==> src/rtl/fifo_arb_pkg.sv <==
// Shared definitions for the FIFO write-port arbiter: state encoding,
// requester-id width helper and the stall counter width.
package fifo_arb_pkg;

  // Arbiter state encoding (kept as plain constants for older tool flows)
  localparam logic [0:0] IDLE = 1'b0;
  localparam logic [0:0] XFER = 1'b1;

  // Width of the optional blocked-cycle counter
  localparam int STALL_CNT_W = 16;

  // Bits needed to name one of n requesters; a single requester still gets one bit
  function automatic int id_width(input int n);
    return (n <= 1) ? 1 : $clog2(n);
  endfunction

endpackage

==> src/rtl/rr_pick.sv <==
// Combinational round-robin picker: finds the first valid requester after
// last_grant, wrapping around. Pure logic, so it can be reused on a read side.
module rr_pick #(
  parameter int N    = 4,
  parameter int ID_W = 2
) (
  input  logic [N-1:0]    valid,
  input  logic [ID_W-1:0] last_grant,
  output logic [ID_W-1:0] winner,
  output logic            any_valid
);

  logic [2*N-1:0] doubled;
  logic [N-1:0]   rotated;
  int             pos;

  // Rotating the doubled vector puts requester last_grant+1 at bit 0
  assign doubled   = {valid, valid};
  assign rotated   = N'(doubled >> (int'(last_grant) + 1));
  assign any_valid = |valid;

  // Scan from the far end down so the nearest valid requester overwrites the rest
  always_comb begin
    winner = '0;
    pos    = 0;
    for (int i = N - 1; i >= 0; i--) begin
      if (rotated[i]) begin
        pos = int'(last_grant) + 1 + i;
        if (pos >= N) pos = pos - N;
        winner = ID_W'(pos);
      end
    end
  end

endmodule

==> src/rtl/fifo_wr_arbiter.sv <==
// Round-robin arbiter sharing one FIFO write port between N_REQ requesters.
// A grant is held for a whole packet, capped at MAX_BURST beats, and every
// accepted beat is written straight into the FIFO, gated by fifo_full.
// Optional build macro: FIFO_ARB_STALL_CNT_EN adds stall_clr / stall_cnt,
// a saturating count of cycles the granted requester was blocked by a full FIFO.
module fifo_wr_arbiter
  import fifo_arb_pkg::*;
#(
  parameter  int DATA_width = 8,
  parameter  int N_REQ      = 4,
  parameter  int MAX_BURST  = 8,
  localparam int ID_W       = id_width(N_REQ)
) (
  input  logic                        clk,
  input  logic                        rst_n,
  input  logic [N_REQ-1:0]            req_valid,
  input  logic [N_REQ*DATA_width-1:0] req_data,
  input  logic [N_REQ-1:0]            req_last,
  output logic [N_REQ-1:0]            req_ready,
  input  logic                        fifo_full,
  output logic                        fifo_wr_en,
  output logic [DATA_width-1:0]       fifo_data,
  output logic [ID_W-1:0]             grant_id,
  output logic                        busy
`ifdef FIFO_ARB_STALL_CNT_EN
  ,
  input  logic                        stall_clr,
  output logic [STALL_CNT_W-1:0]      stall_cnt
`endif
);

  localparam int                BCNT_W    = $clog2(MAX_BURST + 1);
  localparam logic [BCNT_W-1:0] BEAT_LAST = BCNT_W'(MAX_BURST - 1);

  logic [0:0]        state;
  logic [ID_W-1:0]   last_grant;
  logic [BCNT_W-1:0] beat_cnt;
  logic [ID_W-1:0]   pick_id;
  logic              pick_any;
  logic [N_REQ-1:0]  grant_oh;
  logic              g_valid;
  logic              g_last;
  logic              accept;

  rr_pick #(
    .N    (N_REQ),
    .ID_W (ID_W)
  ) u_pick (
    .valid      (req_valid),
    .last_grant (last_grant),
    .winner     (pick_id),
    .any_valid  (pick_any)
  );

  // Steer the granted requester onto the write port; everything is quiet in IDLE
  assign busy       = (state == XFER);
  assign grant_oh   = N_REQ'(1) << grant_id;
  assign g_valid    = |(req_valid & grant_oh);
  assign g_last     = |(req_last & grant_oh);
  assign accept     = busy & g_valid & ~fifo_full;
  assign req_ready  = (busy && !fifo_full) ? grant_oh : '0;
  assign fifo_wr_en = accept;
  assign fifo_data  = busy ? DATA_width'(req_data >> (int'(grant_id) * DATA_width)) : '0;

  // Grant FSM: arbitrate for one cycle in IDLE, then move beats until last or the burst cap
  always_ff @(posedge clk or negedge rst_n) begin
    if (!rst_n) begin
      state      <= IDLE;
      grant_id   <= '0;
      last_grant <= ID_W'(N_REQ - 1);
      beat_cnt   <= '0;
    end else begin
      case (state)
        IDLE: begin
          if (pick_any) begin
            grant_id   <= pick_id;
            last_grant <= pick_id;
            beat_cnt   <= '0;
            state      <= XFER;
          end
        end
        XFER: begin
          if (accept) begin
            if (g_last || beat_cnt == BEAT_LAST) begin
              beat_cnt <= '0;
              state    <= IDLE;
            end else begin
              beat_cnt <= beat_cnt + 1'b1;
            end
          end
        end
        default: state <= IDLE;
      endcase
    end
  end

`ifdef FIFO_ARB_STALL_CNT_EN
  // Count cycles the granted requester has data but the FIFO is full; clear wins, sticks at all-ones
  always_ff @(posedge clk or negedge rst_n) begin
    if (!rst_n) begin
      stall_cnt <= '0;
    end else if (stall_clr) begin
      stall_cnt <= '0;
    end else if (busy && g_valid && fifo_full && !(&stall_cnt)) begin
      stall_cnt <= stall_cnt + 1'b1;
    end
  end
`else
  // Blocked-cycle instrumentation is not built in this configuration
`endif

endmodule

==> config.mk <==
export PLATFORM = ihp-sg13g2
export DESIGN_NAME = fifo_wr_arbiter
export DESIGN_NICKNAME = d
export VERILOG_FILES = /design/src/rtl/fifo_arb_pkg.sv /design/src/rtl/rr_pick.sv /design/src/rtl/fifo_wr_arbiter.sv
export SDC_FILE = /design/constraint.sdc
export NUM_CORES = 1
export LEC_CHECK = 0
export BUFFER_PORTS_ARGS = -buffer_cell sg13g2_buf_4
export CORE_AREA = 20 20 83 86
export DETAILED_ROUTE_END_ITERATION = 10
export DIE_AREA = 0 0 103 106
export PLACE_DENSITY_LB_ADDON = 0.2
export SLEW_MARGIN = 20
export SYNTH_ARGS = -nofsm -noshare
export SYNTH_HDL_FRONTEND = slang
export SYNTH_HIERARCHICAL = 1
export SYNTH_SLANG_ARGS = --single-unit
==> constraint.sdc <==
create_clock -name clk -period 1.16 [get_ports clk]
set_clock_uncertainty 0.05 [all_clocks]
set_input_delay 0.232 -clock clk [delete_from_list [all_inputs] [get_ports clk]]
set_output_delay 0.232 -clock clk [all_outputs]
set_load 0.05 [all_outputs]
==> ihp-sg13g2_excerpts/config.mk <==
# From ihp-sg13g2/config.mk (excerpt)
# A value set with ?= is a default, which the design's own settings replace.
export DONT_USE_CELLS += \
sg13g2_lgcp_1 \
sg13g2_sighold \
sg13g2_slgcp_1 \
sg13g2_dfrbp_2
export CORE_MARGIN ?= 17.5
export PLACE_DENSITY ?= 0.65
export MIN_ROUTING_LAYER    ?= Metal2
export MAX_ROUTING_LAYER    ?= Metal5
==> ihp-sg13g2_excerpts/tech.lef <==
# From ihp-sg13g2/lef/sg13g2_tech.lef (excerpt)
LAYER Metal2
  TYPE ROUTING ;
  DIRECTION VERTICAL ;
  PITCH 0.48 ;
  WIDTH 0.20 ;
END Metal2
LAYER Metal3
  TYPE ROUTING ;
  DIRECTION HORIZONTAL ;
  PITCH 0.42 ;
  WIDTH 0.20 ;
END Metal3
LAYER Metal4
  TYPE ROUTING ;
  DIRECTION VERTICAL ;
  PITCH 0.48 ;
  WIDTH 0.20 ;
END Metal4
LAYER Metal5
  TYPE ROUTING ;
  DIRECTION HORIZONTAL ;
  PITCH 0.42 ;
  WIDTH 0.20 ;
END Metal5
# From ihp-sg13g2/lef/sg13g2_stdcell.lef (excerpt)
SITE CoreSite
  CLASS CORE ;
  SIZE 0.48 BY 3.78 ;
END CoreSite
==> ihp-sg13g2_excerpts/setRC.tcl <==
# From ihp-sg13g2/setRC.tcl (excerpt)
# Resistance in kohm and capacitance in pF, per um of wire. Final timing uses extracted values instead.
set_layer_rc -layer Metal2 -resistance 2.53519E-03 -capacitance 1.69121E-04
set_layer_rc -layer Metal3 -resistance 1.54329E-03 -capacitance 1.82832E-04
set_layer_rc -layer Metal4 -resistance 6.31424E-04 -capacitance 1.66454E-04
set_layer_rc -layer Metal5 -resistance 6.84051E-04 -capacitance 8.57431E-05
set_wire_rc -signal -resistance 2.07259E-03 -capacitance 1.73072E-04
set_wire_rc -clock -resistance 2.48603E-03 -capacitance 1.44812E-04
==> ihp-sg13g2_excerpts/cells.lib <==
/* Parts of the Liberty data used for synthesis and timing (excerpt, values as in the source). It
   holds, for a selection of cell families, the type with the most instances after synthesis of the
   first run. Some cells of the worst setup path after layout of the first run are included. Some of
   that path's arcs have their delay table, with only the index points near the path's slews and
   loads. Where several tables fit an arc's edges, the slowest sets its delay; tables that set no
   delay on this path are left out. Everything else is left out. */
/* ihp-sg13g2/lib/sg13g2_stdcell_typ_1p20V_25C.lib */
library (sg13g2_stdcell_typ_1p20V_25C) {
  delay_model : table_lookup;
  capacitive_load_unit (1,pf);
  leakage_power_unit : "1pW";
  time_unit : "1ns";
  voltage_unit : "1V";
  nom_temperature : 25;
  nom_voltage : 1.2;
  operating_conditions (sg13g2_stdcell_typ_1p20V_25C) {
    process : 1;
    temperature : 25;
    voltage : 1.2;
  }
  lu_table_template (TIMING_DELAY_7x7ds1) {
    variable_1 : input_net_transition;
    variable_2 : total_output_net_capacitance;
  }
  cell (sg13g2_and2_1) {
    area : 9.072;
    cell_leakage_power : 137.61;
    pin (X) {
      direction : "output";
      function : "(A*B)";
    }
    pin (A) {
      direction : "input";
      capacitance : 0.00254256;
    }
    pin (B) {
      direction : "input";
      capacitance : 0.00253612;
    }
  }
  cell (sg13g2_and2_2) {
    area : 10.8864;
    pin (X) {
      direction : "output";
      function : "(A*B)";
      timing () {
        related_pin : "B";
        timing_sense : positive_unate;
        timing_type : combinational;
        cell_fall (TIMING_DELAY_7x7ds1) {
          index_1 ("0.0186, 0.0966, 0.174");
          index_2 ("0.001, 0.0468, 0.078");
          values ( \
            "0.074497, 0.139171, 0.174708", \
            "0.114146, 0.179688, 0.215261", \
            "0.142229, 0.209803, 0.245501" \
          );
        }
      }
    }
    pin (A) {
      direction : "input";
      capacitance : 0.00253864;
    }
    pin (B) {
      direction : "input";
      capacitance : 0.00255322;
    }
  }
  cell (sg13g2_buf_8) {
    area : 23.5872;
    pin (X) {
      direction : "output";
      function : "A";
      timing () {
        related_pin : "A";
        timing_sense : positive_unate;
        timing_type : combinational;
        cell_rise (TIMING_DELAY_7x7ds1) {
          index_1 ("0.0186, 0.0966");
          index_2 ("0.001, 0.1872");
          values ( \
            "0.0558704, 0.128711", \
            "0.0936785, 0.167695" \
          );
        }
        cell_fall (TIMING_DELAY_7x7ds1) {
          index_1 ("0.0186, 0.0966");
          index_2 ("0.001, 0.1872, 0.312");
          values ( \
            "0.0630408, 0.128584, 0.164302", \
            "0.100198, 0.166951, 0.202729" \
          );
        }
      }
    }
    pin (A) {
      direction : "input";
      capacitance : 0.00856578;
    }
  }
  cell (sg13g2_dfrbpq_1) {
    area : 48.9888;
    cell_leakage_power : 510.516;
    pin (Q) {
      direction : "output";
      function : "IQ";
    }
    pin (CLK) {
      direction : "input";
      capacitance : 0.00276968;
    }
    pin (D) {
      direction : "input";
      capacitance : 0.00141962;
    }
    pin (RESET_B) {
      direction : "input";
      capacitance : 0.00508666;
    }
    ff (IQ,IQN) {
      clear : "RESET_B'";
      clocked_on : "CLK";
      next_state : "D";
    }
  }
  cell (sg13g2_dfrbpq_2) {
    area : 50.8032;
    pin (Q) {
      direction : "output";
      function : "IQ";
      timing () {
        related_pin : "CLK";
        timing_sense : non_unate;
        timing_type : rising_edge;
        cell_rise (TIMING_DELAY_7x7ds1) {
          index_1 ("0.0186, 0.0966");
          index_2 ("0.001, 0.0468, 0.078");
          values ( \
            "0.167479, 0.239245, 0.282804", \
            "0.205028, 0.276785, 0.320311" \
          );
        }
      }
    }
    pin (CLK) {
      direction : "input";
      capacitance : 0.00277906;
    }
    pin (D) {
      direction : "input";
      capacitance : 0.00142328;
    }
    pin (RESET_B) {
      direction : "input";
      capacitance : 0.00513072;
    }
    ff (IQ,IQN) {
      clear : "RESET_B'";
      clocked_on : "CLK";
      next_state : "D";
    }
  }
  cell (sg13g2_mux4_1) {
    area : 38.1024;
    cell_leakage_power : 464.975;
    pin (X) {
      direction : "output";
      function : "(A0*(!S0*!S1))+(A1*(S0*!S1))+(A2*(!S0*S1))+(A3*(S0*S1))";
      timing () {
        related_pin : "S0";
        timing_sense : negative_unate;
        timing_type : combinational;
        when : "(A2 * !A3 * S1)";
        cell_fall (TIMING_DELAY_7x7ds1) {
          index_1 ("0.0186, 0.0966, 0.174");
          index_2 ("0.001, 0.0234");
          values ( \
            "0.194835, 0.275779", \
            "0.234428, 0.315231", \
            "0.259685, 0.3404" \
          );
        }
      }
    }
    pin (A0) {
      direction : "input";
      capacitance : 0.0027824;
    }
    pin (A1) {
      direction : "input";
      capacitance : 0.00275974;
    }
    pin (A2) {
      direction : "input";
      capacitance : 0.00278105;
    }
    pin (A3) {
      direction : "input";
      capacitance : 0.00284281;
    }
    pin (S0) {
      direction : "input";
      capacitance : 0.00824878;
    }
    pin (S1) {
      direction : "input";
      capacitance : 0.00501805;
    }
  }
  cell (sg13g2_o21ai_1) {
    area : 9.072;
    cell_leakage_power : 126.64;
    pin (Y) {
      direction : "output";
      function : "!((A1+A2)*B1)";
    }
    pin (A1) {
      direction : "input";
      capacitance : 0.00337155;
    }
    pin (A2) {
      direction : "input";
      capacitance : 0.0033406;
    }
    pin (B1) {
      direction : "input";
      capacitance : 0.00320963;
    }
  }
}
== Cells and area after synthesis of the first run, for the excerpt's cell types ==
{| class="wikitable"
|+ Instances and area
! cell !! count !! area (um2)
|-
| mux4_1 || 10 || 381.0
|-
| and2_1 || 10 || 90.7
|-
| o21ai_1 || 10 || 90.7
|-
| dfrbpq_1 || 9 || 440.9
|-
| buf_8 || 1 || 23.6
|-
| types not in the excerpt (19) || 45 || 444.5
|-
| all cells || 85 || 1471.4
|}

== Cell delays on the worst setup path of the routed design of the first run ==
Extracted parasitics: loads include the wires, and delays are computed at the effective capacitance, not at the whole load.

* Kind: flip-flop to output port
* Launch clock arrival: 0.1582 ns

{| class="wikitable"
|+ Arcs
! cell !! timing arc !! edges !! wire delay to the input (ns) !! slew at the input (ns) !! fanout !! output load (pF) !! cell delay (ns)
|-
| dfrbpq_2 || CLK to Q || rise to rise || 0.0000 || 0.0564 || 4 || 0.0307 || 0.2317
|-
| buf_8 || A to X || rise to rise || 0.0007 || 0.0732 || 6 || 0.0652 || 0.1075
|-
| mux4_1 || S0 to X || rise to fall || 0.0007 || 0.0458 || 1 || 0.0058 || 0.2260
|-
| and2_2 || B to X || fall to fall || 0.0001 || 0.0456 || 1 || 0.0110 || 0.1024
|-
| buf_8 || A to X || fall to fall || 0.0001 || 0.0333 || 1 || 0.0545 || 0.0884
|}

* Data arrival time: 0.9168 ns
* Data required time: 0.8780 ns
* Slack: -0.0388 ns

==> results of run 1 <==
-- power by group through the flow --
| stage | Clock, uW | Combinational [uW] | Sequential [uW] |
|---|---|---|---|
| 3_3_place_gp | 0 | 1890 | 675 |
| 3_5_place_dp | 0 | 1940 | 680 |
| 5_1_grt | 143 | 2310 | 670 |
| 4_1_cts | 125 | 2100 | 661 |
| 2_1_floorplan | 0 | 1350 | 707 |
| 6_report | 120 | 2200 | 659 |
-- registers in the layout, summed over array words and instances, names as in the netlist --
signal / count
grant_id: 2
last_grant: 2
beat_cnt: 4
busy: 1
-- stage by stage --
| stage | worst slack, ps | hold slack, ps | cells | utilization |
|---|---|---|---|---|
| 6_report | -38.81 | 210.7 | 158 | 0.6808 |
| 5_1_grt | -100.2 | 192.6 | 158 | 0.6808 |
| 4_1_cts | -47.04 | 206.7 | 153 | 0.6543 |
| 3_5_place_dp | 69.91 | 219.7 | 145 | 0.6260 |
| 3_3_place_gp | 93.13 | 220.1 | 145 | 0.6260 |
| 2_1_floorplan | -60.71 | 207.6 | 85 | - |
-- cells in the mapped netlist (3+ instances only) --
library cell / n / share of area
mux4_1: 10 / 0.26
a21oi_1: 5 / 0.031
nor2b_1: 3 / 0.018
nand2_1: 5 / 0.025
nor2_1: 5 / 0.025
o21ai_1: 10 / 0.062
nand2b_1: 3 / 0.018
and2_1: 10 / 0.062
mux2_1: 3 / 0.037
dfrbpq_1: 9 / 0.30
inv_1: 5 / 0.018
-- path summary, 6_finish.rpt --
check,slack [ps],end,start,cells past startpoint
worst max-delay path,-40,fifo_data[3],grant_id[0]$_DFFE_PN0P_,4
worst min-delay path,210,last_grant[0]$_DFFE_PN1P_,rst_n,1
worst max register to register,50,beat_cnt[0]$_DFFE_PN0P_,grant_id[0]$_DFFE_PN0P_,5
worst min register to register,240,beat_cnt[3]$_DFFE_PN0P_,beat_cnt[3]$_DFFE_PN0P_,1
max in group asynchronous,640,beat_cnt[1]$_DFFE_PN0P_,rst_n,2
min in group clk,240,beat_cnt[3]$_DFFE_PN0P_,beat_cnt[3]$_DFFE_PN0P_,1
-- area by class of cell --
class | count | area share
clock buffer | 3 | 0.01059
clock inverter | 1 | 0.002119
timing repair buffer | 74 | 0.4230
sequential | 9 | 0.1737
inverter | 5 | 0.01059
multi-input combinational | 66 | 0.3799
-- what timing repair did --
action / in CTS / in global routing
endpoints found under the setup margin: 9 / 15
gates resized for setup: 5 / 10
gates cloned: 0 / 0
pin swaps: 0 / 1
setup buffers: 4 / 5
-- logic make-up (layout without fill, tap and decap cells) --
family                 after synthesis  in the layout  synth area share
AOI/OAI and AO/OA                   18             18            0.1196
and+or+nand+nor                     35             35            0.2207
DFF                                  9              9            0.2996
buffers and inverters               10             83           0.06412
muxes                               13             13            0.2959
-- metal layers --
layer,vias up,GRT usage
Metal1,474,-
Metal5,-,0
Metal4,0,0
Metal2,399,0.1844
Metal3,8,0.07505
==> flow_summary.toml, run 1 <==
[layout]
nFillCells = 184
layout.nets = 202
design_area_um2 = 2569
layout_common_cells = "buf_4, buf_8, buf_1"
seq_area_um2 = 446.3
drive_above_1_share = 0.5380
syn2layout_area_growth_pct = 74.60
layout.cells.most_common = "buf_4"
multiInputGateArea_um2 = 976.1
num_antenna_cells = 0

[die]
pin_count = 59
core_area_um2 = 3774
row_count = 16
die_h_um = 106
initial_core_util = 0.3899
die_w_um = 103
tap_cells = 0
die_area_um2 = 10920

[place]
globalplace.congestion = 0.5660
io_buffer_count = 58
place_area_um2 = 2362
dp_hpwl_um = 4104

[clock_tree]
cts_root_buf = "buf_2"
cts_tree = "built"
htreeDepth = 1
clkLatencyLatePin_ps = 160
cts_sinks = 9
clockBufferDepth = 2
cts_buffers = 3
cts_hold_buffers = 0
path_clk_slew_ps = 60

[critical_path]
crit_top_cell = "buf_8"
crit_fanout = 6
slowest_delay_ps = 230
path_cells = "buf_8, mux4_1, and2_2, buf_8"
worstSetupPathType = "reg2out"
cp-end-kind = "output pin"
crit_path_start_kind = "flip-flop"
required_ps = 880
crit_arrival_ps = 920
crit_family = "flip-flops"
path_buf_inv = 2
slowest_stage = "dfrbpq_2"

[route]
highest_layer = "Metal4"
vias_per_cell = 5.576
drtIter0Drc = 66
drtAntennaViolNets = 0
drc_errors = 0
vias = 881
wl_metal4_um = 29
drt-wirelength-per-cell_um = 29.81
routed_wl_um = 4710
wl_metal2_um = 3062
metal3WireLength_um = 1618
dr.pass1.iters = 3

[global_routing]
grt_pass1_wl_um = 6962
grt_max_degree = 9
grt_pass1_vias = 933
gr-total-overflow = 0
grt.total_usage = 0.06059
antenna_found_initial = 0

[logic_synthesis]
syn_avg_cell_area_um2 = 17.31
ys_types = 24
netlist_area_um2 = 1471
syn_nets = 128
synth-seq-area-share = 0.2996
synth_cells = 85
synth-main-ff-cell = "dfrbpq_1"
synth-seq-cells = 9
yosysWarnings = 4

[power_and_ir_drop]
pwr-share-comb = 0.738
switchingPower_uw = 1188
ir_drop_uv = 7967
p_sw_frac = 0.3992
p_int_uw = 1788
p_leak_uw = 0.1029
p_clk_frac = 0.040
finalPower_uw = 2976
p_per_area_nw_per_um2 = 1158
seqPwrFrac = 0.222

[sta]
tightestPinTransition_ps = 168.5
setup_viol = 9
max_freq_mhz = 834.2
min_period_ps = 1199
setup_slack_ps = -38.81
finalCritPeriodShare = 1.033
tns_ps = -175.4
drv_slew = 0
hold_viol = 0
relSlewSlack = 0.9328
rsz0062_at_grt = "true"
drv_fanout = 0

[run_status]
status = "finished, violations left"
violations = "setup timing"

[flow_run]
drv_cap = 0

[worst_hold_path]
min_path_type = "in2async"
Power figures use the tool's default switching activity.
==> run 2: changes to the inputs <==
- CORE_AREA: 20 20 83 86 -> 17 17 80 83
- DIE_AREA: 0 0 103 106 -> 0 0 97 100
==> flow_summary.toml, run 2 (synthesized netlist as in run 1, its figures left out) <==
[run_status]
status = "finished, final reports clean"

[layout]
largest_register = "beat_cnt"
seq_area_um2 = 446.3
num_antenna_cells = 0
layout.nets = 206
largestRegisters = "beat_cnt x4, grant_id x2, last_grant x2"
layout.cells.most_common = "buf_4"
largest_reg_flops = 4
layout_common_cells = "buf_4, buf_1, buf_8"
multiInputGateArea_um2 = 972.5
nFillCells = 175
syn2layout_area_growth_pct = 76.45
drive_above_1_share = 0.5185

[clock_tree]
clockBufferDepth = 2
cts_tree = "built"
cts_root_buf = "buf_2"
cts_sinks = 9
path_clk_slew_ps = 50
htreeDepth = 1
cts_buffers = 3
clkLatencyLatePin_ps = 160

[power_and_ir_drop]
p_leak_uw = 0.1019
ir_drop_uv = 9942
p_per_area_nw_per_um2 = 1160

[die]
initial_core_util = 0.3899
core_area_um2 = 3774
die_w_um = 97
die_h_um = 100
tap_cells = 0
die_area_um2 = 9700
row_count = 16
pin_count = 59

[sta]
setup_viol = 0
relSlewSlack = 0.9270
min_period_ps = 1155
hold_viol = 0
tightestPinTransition_ps = 183.1
setup_slack_ps = 5.439
drv_slew = 0
drv_fanout = 0
max_freq_mhz = 866.1
tns_ps = 0
rsz0062_at_grt = "true"
finalCritPeriodShare = 0.9953

[global_routing]
grt_pass1_wl_um = 6688
grt.total_usage = 0.06419
gr-total-overflow = 0
grt_pass1_vias = 898
antenna_found_initial = 0
grt_max_degree = 9

[route]
wl_metal4_um = 91
drc_errors = 0
drtIter0Drc = 53
vias_per_cell = 5.667
drtAntennaViolNets = 0
metal3WireLength_um = 1559
routed_wl_um = 4433
dr.pass1.iters = 4
drt-wirelength-per-cell_um = 27.36
vias = 918
wl_metal2_um = 2781

[critical_path]
required_ps = 880
crit_fanout = 7
cp-end-kind = "output pin"
rr_startpoint = "grant_id[0]$_DFFE_PN0P_"
cp-startpoint = "grant_id[0]$_DFFE_PN0P_"
crit_path_start_kind = "flip-flop"
worstSetupPathType = "reg2out"
crit_arrival_ps = 870

[flow_run]
drv_cap = 0

[place]
io_buffer_count = 58
globalplace.congestion = 0.4810
pre_cts_ws_ps = 79.63
dp_hpwl_um = 3831

[worst_hold_path]
min_path_type = "in2async"
[run 2: cell types whose count changed in the layout (fill, tap and decap cells not counted), sizes merged]
cell  delta
buf      +4
[run 2: per-layer routing]
layer   part of all wire  track usage
Metal5                 0            0
Metal4             0.021            0
Metal3              0.35      0.08128
Metal2              0.63       0.1929
[run 2: critical path, cell delays in order (launching register included)]
cell	delay [ps]
dfrbpq_2	210
buf_8	100
mux4_1	220
and2_2	100
buf_8	90
[run 2: worst paths after layout]
kind	to	slack, ps	depth (start not counted)
max	fifo_data[5]	5	4
min	last_grant[0]$_DFFE_PN1P_	210	1
max reg2reg	beat_cnt[0]$_DFFE_PN0P_	20	6
min reg2reg	beat_cnt[3]$_DFFE_PN0P_	240	1
max in group asynchronous	grant_id[0]$_DFFE_PN0P_	630	2
min in group clk	beat_cnt[3]$_DFFE_PN0P_	240	1
[run 2: layout make-up]
cell class,instances,area share
inverters,5,0.01048
clock inverters,1,0.002096
clock buffers,3,0.01048
multi-input cells,66,0.3746
flip-flops and latches,9,0.1719
repair buffers,78,0.4305
[run 2: where the power goes]
| group | internal, uW | switching [uW] | total (uW) |
|---|---|---|---|
| sequential | 580 | 73.7 | 653 |
| combinational | 1190 | 1050 | 2240 |
| clock | 54.0 | 68.8 | 123 |
| total | 1820 | 1190 | 3010 |
[run 2: per-stage QoR]
stage | util | power [uW] | area [um^2] | std cells | hold slack (ps)
6_report | 0.6880 | 3012 | 2596 | 162 | 212.4
5_1_grt | 0.6880 | 3158 | 2596 | 162 | 202.1
3_5_place_dp | 0.6226 | 2578 | 2350 | 146 | 226.0
4_1_cts | 0.6630 | 2913 | 2502 | 155 | 213.9
2_1_floorplan | - | 2055 | 1519 | 85 | 207.6
3_3_place_gp | 0.6226 | 2534 | 2350 | 146 | 221.4
[run 2: timing repair]
item,4_1_cts,5_1_grt
hold buffers,0,0
endpoints found under the setup margin,11,15
setup buffers,5,7
resized for setup,11,6
pin swaps,0,3
hold endpoints to repair,0,0
==> run 3: changes to the inputs <==
- ABC_AREA: not set -> 1
- CORE_AREA: 17 17 80 83 -> not set
- CORE_MARGIN: not set -> 17
- CORE_UTILIZATION: not set -> 40
- DIE_AREA: 0 0 97 100 -> not set
- SETUP_SLACK_MARGIN: not set -> 0.3
- SLEW_MARGIN: 20 -> 30
==> flow_summary.toml, run 3 <==
[run_status]
status = "finished, violations left"
violations = "setup timing"

[critical_path]
slowest_stage = "dfrbpq_2"
path_cells = "buf_2, nand2_2, inv_4, a221oi_1, nor2_2, buf_8"
cp-end-kind = "output pin"
crit_family = "buffers and inverters"
path_buf_inv = 3
crit_arrival_ps = 1010
crit_fanout = 8
slowest_delay_ps = 230
required_ps = 880
worstSetupPathType = "reg2out"
crit_path_start_kind = "flip-flop"

[global_routing]
grt_max_degree = 9
gr-total-overflow = 0
antenna_found_initial = 0
grt.total_usage = 0.07707
grt_pass1_wl_um = 9057
grt_pass1_vias = 1338

[clock_tree]
clockBufferDepth = 2
cts_sinks = 9
path_clk_slew_ps = 60
cts_buffers = 3
cts_hold_buffers = 0
cts_root_buf = "buf_2"
cts_tree = "built"
clkLatencyLatePin_ps = 160
htreeDepth = 1

[power_and_ir_drop]
finalPower_uw = 3751
p_leak_uw = 0.1021
p_per_area_nw_per_um2 = 1142
ir_drop_uv = 13770

[logic_synthesis]
netlist_area_um2 = 1845
synth-seq-area-share = 0.2389
synth_cells = 171
ys_top_cells_by_area = "dfrbpq_1, nand2_1, nor2_1, inv_1, nand2_2"
synth-main-ff-cell = "dfrbpq_1"
yosysMostFrequentCell = "nand2_1"
yosysTopAreaCell = "dfrbpq_1"
synthTopCellsByCount = "nand2_1, inv_1, nor2_1"
synth-seq-cells = 9
syn_avg_cell_area_um2 = 10.79
ys_types = 24
syn_nets = 214
yosysWarnings = 4
yosys.area.top_type_share = 0.2389

[layout]
layout_common_cells = "buf_4, nand2_1, nand2_2"
layout.nets = 303
drive_above_1_share = 0.5483
syn2layout_area_growth_pct = 78.07
layout.cells.most_common = "buf_4"
num_antenna_cells = 0
largest_register = "beat_cnt"
largest_reg_flops = 4
nFillCells = 192
seq_area_um2 = 448.2
post-route-util = 0.7609
largestRegisters = "beat_cnt x4, grant_id x2, last_grant x2"
multiInputGateArea_um2 = 1339

[route]
vias_per_cell = 5.575
drtIter0Drc = 137
dr.pass1.iters = 4
drt-wirelength-per-cell_um = 24.24
drtAntennaViolNets = 0
routed_wl_um = 6278
drc_errors = 0
vias = 1444

[worst_hold_path]
min_path_type = "in2async"

[die]
pin_count = 59
die_h_um = 101.9
die_area_um2 = 10390
core_area_um2 = 4318
row_count = 17
tap_cells = 0
initial_core_util = 0.4273
die_w_um = 101.9

[place]
globalplace.congestion = 0.5852
io_buffer_count = 58
dp_hpwl_um = 4717
pre_cts_ws_ps = -45.32

[sta]
setup_slack_ps = -135.8
min_period_ps = 1296
setup_viol = 9
holdWs_ps = 185.2
drv_slew = 0
tightestPinTransition_ps = 282.9
rsz0062_at_grt = "true"
relSlewSlack = 0.8872
drv_fanout = 0
hold_viol = 0
finalCritPeriodShare = 1.117
max_freq_mhz = 771.7

[flow_run]
drv_cap = 0
## run 3: cell count changes after synthesis, sizes merged, moves of 3 or more
cell | before | now
a221oi | 1 | 8
and2 | 10 | 0
buf | 5 | 2
inv | 5 | 28
mux2 | 3 | 0
mux4 | 10 | 0
nand2 | 5 | 49
nand3 | 0 | 13
nor2 | 6 | 28
nor2b | 5 | 9
nor3 | 2 | 5
## run 3: per-stage QoR
stage | instances | area, um^2 | TNS (ps)
6_report | 259 | 3286 | -938.5
5_1_grt | 259 | 3286 | -1668
4_1_cts | 248 | 3065 | -867.4
3_5_place_dp | 235 | 2820 | -45.32
3_3_place_gp | 235 | 2820 | 0
2_1_floorplan | 171 | 1940 | 0
## run 3: timing repair
item | CTS | global route
setup buffers | 9 | 11
setup endpoints to repair | 23 | 25
resized for setup | 27 | 23
pin swaps | 11 | 11
## run 3: logic make-up after synthesis
| family | synth area share |
|---|---|
| AND/OR/NAND/NOR | 0.5044 |
| buffers and inverters | 0.1023 |
| AO/OA/AOI/OAI | 0.1386 |
| flip-flops | 0.2389 |
| XOR/XNOR | 0.01573 |
## run 3: path summary, 6_finish.rpt
| path | start | endpoint | slack, ps | depth (start not counted) |
|---|---|---|---|---|
| hold reg to reg | last_grant[1]$_DFFE_PN1P_ | last_grant[1]$_DFFE_PN1P_ | 290 | 2 |
| max in group asynchronous | rst_n | beat_cnt[0]$_DFFE_PN0P_ | 580 | 2 |
| setup / recovery | grant_id[0]$_DFFE_PN0P_ | fifo_data[6] | -140 | 6 |
| min in group clk | last_grant[1]$_DFFE_PN1P_ | last_grant[1]$_DFFE_PN1P_ | 290 | 2 |
| hold / removal | rst_n | busy$_DFF_PN0_ | 190 | 1 |
| setup reg to reg | grant_id[1]$_DFFE_PN0P_ | beat_cnt[2]$_DFFE_PN0P_ | 50 | 10 |
## run 3: power breakdown
| part | internal [uW] | total [uW] | switching (uW) |
|---|---|---|---|
| clock network | 54.0 | 124 | 70.3 |
| logic | 1310 | 2940 | 1630 |
| registers | 592 | 683 | 91.8 |
## run 3: routing by layer
metal | share of wire | vias to the layer above | track usage | routed length, um
Metal5 | 0 | - | 0 | 0
Metal4 | 0.046 | 0 | 0 | 287
Metal3 | 0.34 | 57 | 0.09318 | 2123
Metal2 | 0.62 | 657 | 0.2358 | 3867
Metal1 | - | 730 | - | -
## run 3: layout make-up
class / count / share of cell area
inverter: 28 / 0.06626
sequential: 9 / 0.1364
clock inverter: 1 / 0.001657
timing repair buffer: 86 / 0.3799
multi-input combinational: 132 / 0.4075
clock buffer: 3 / 0.008283
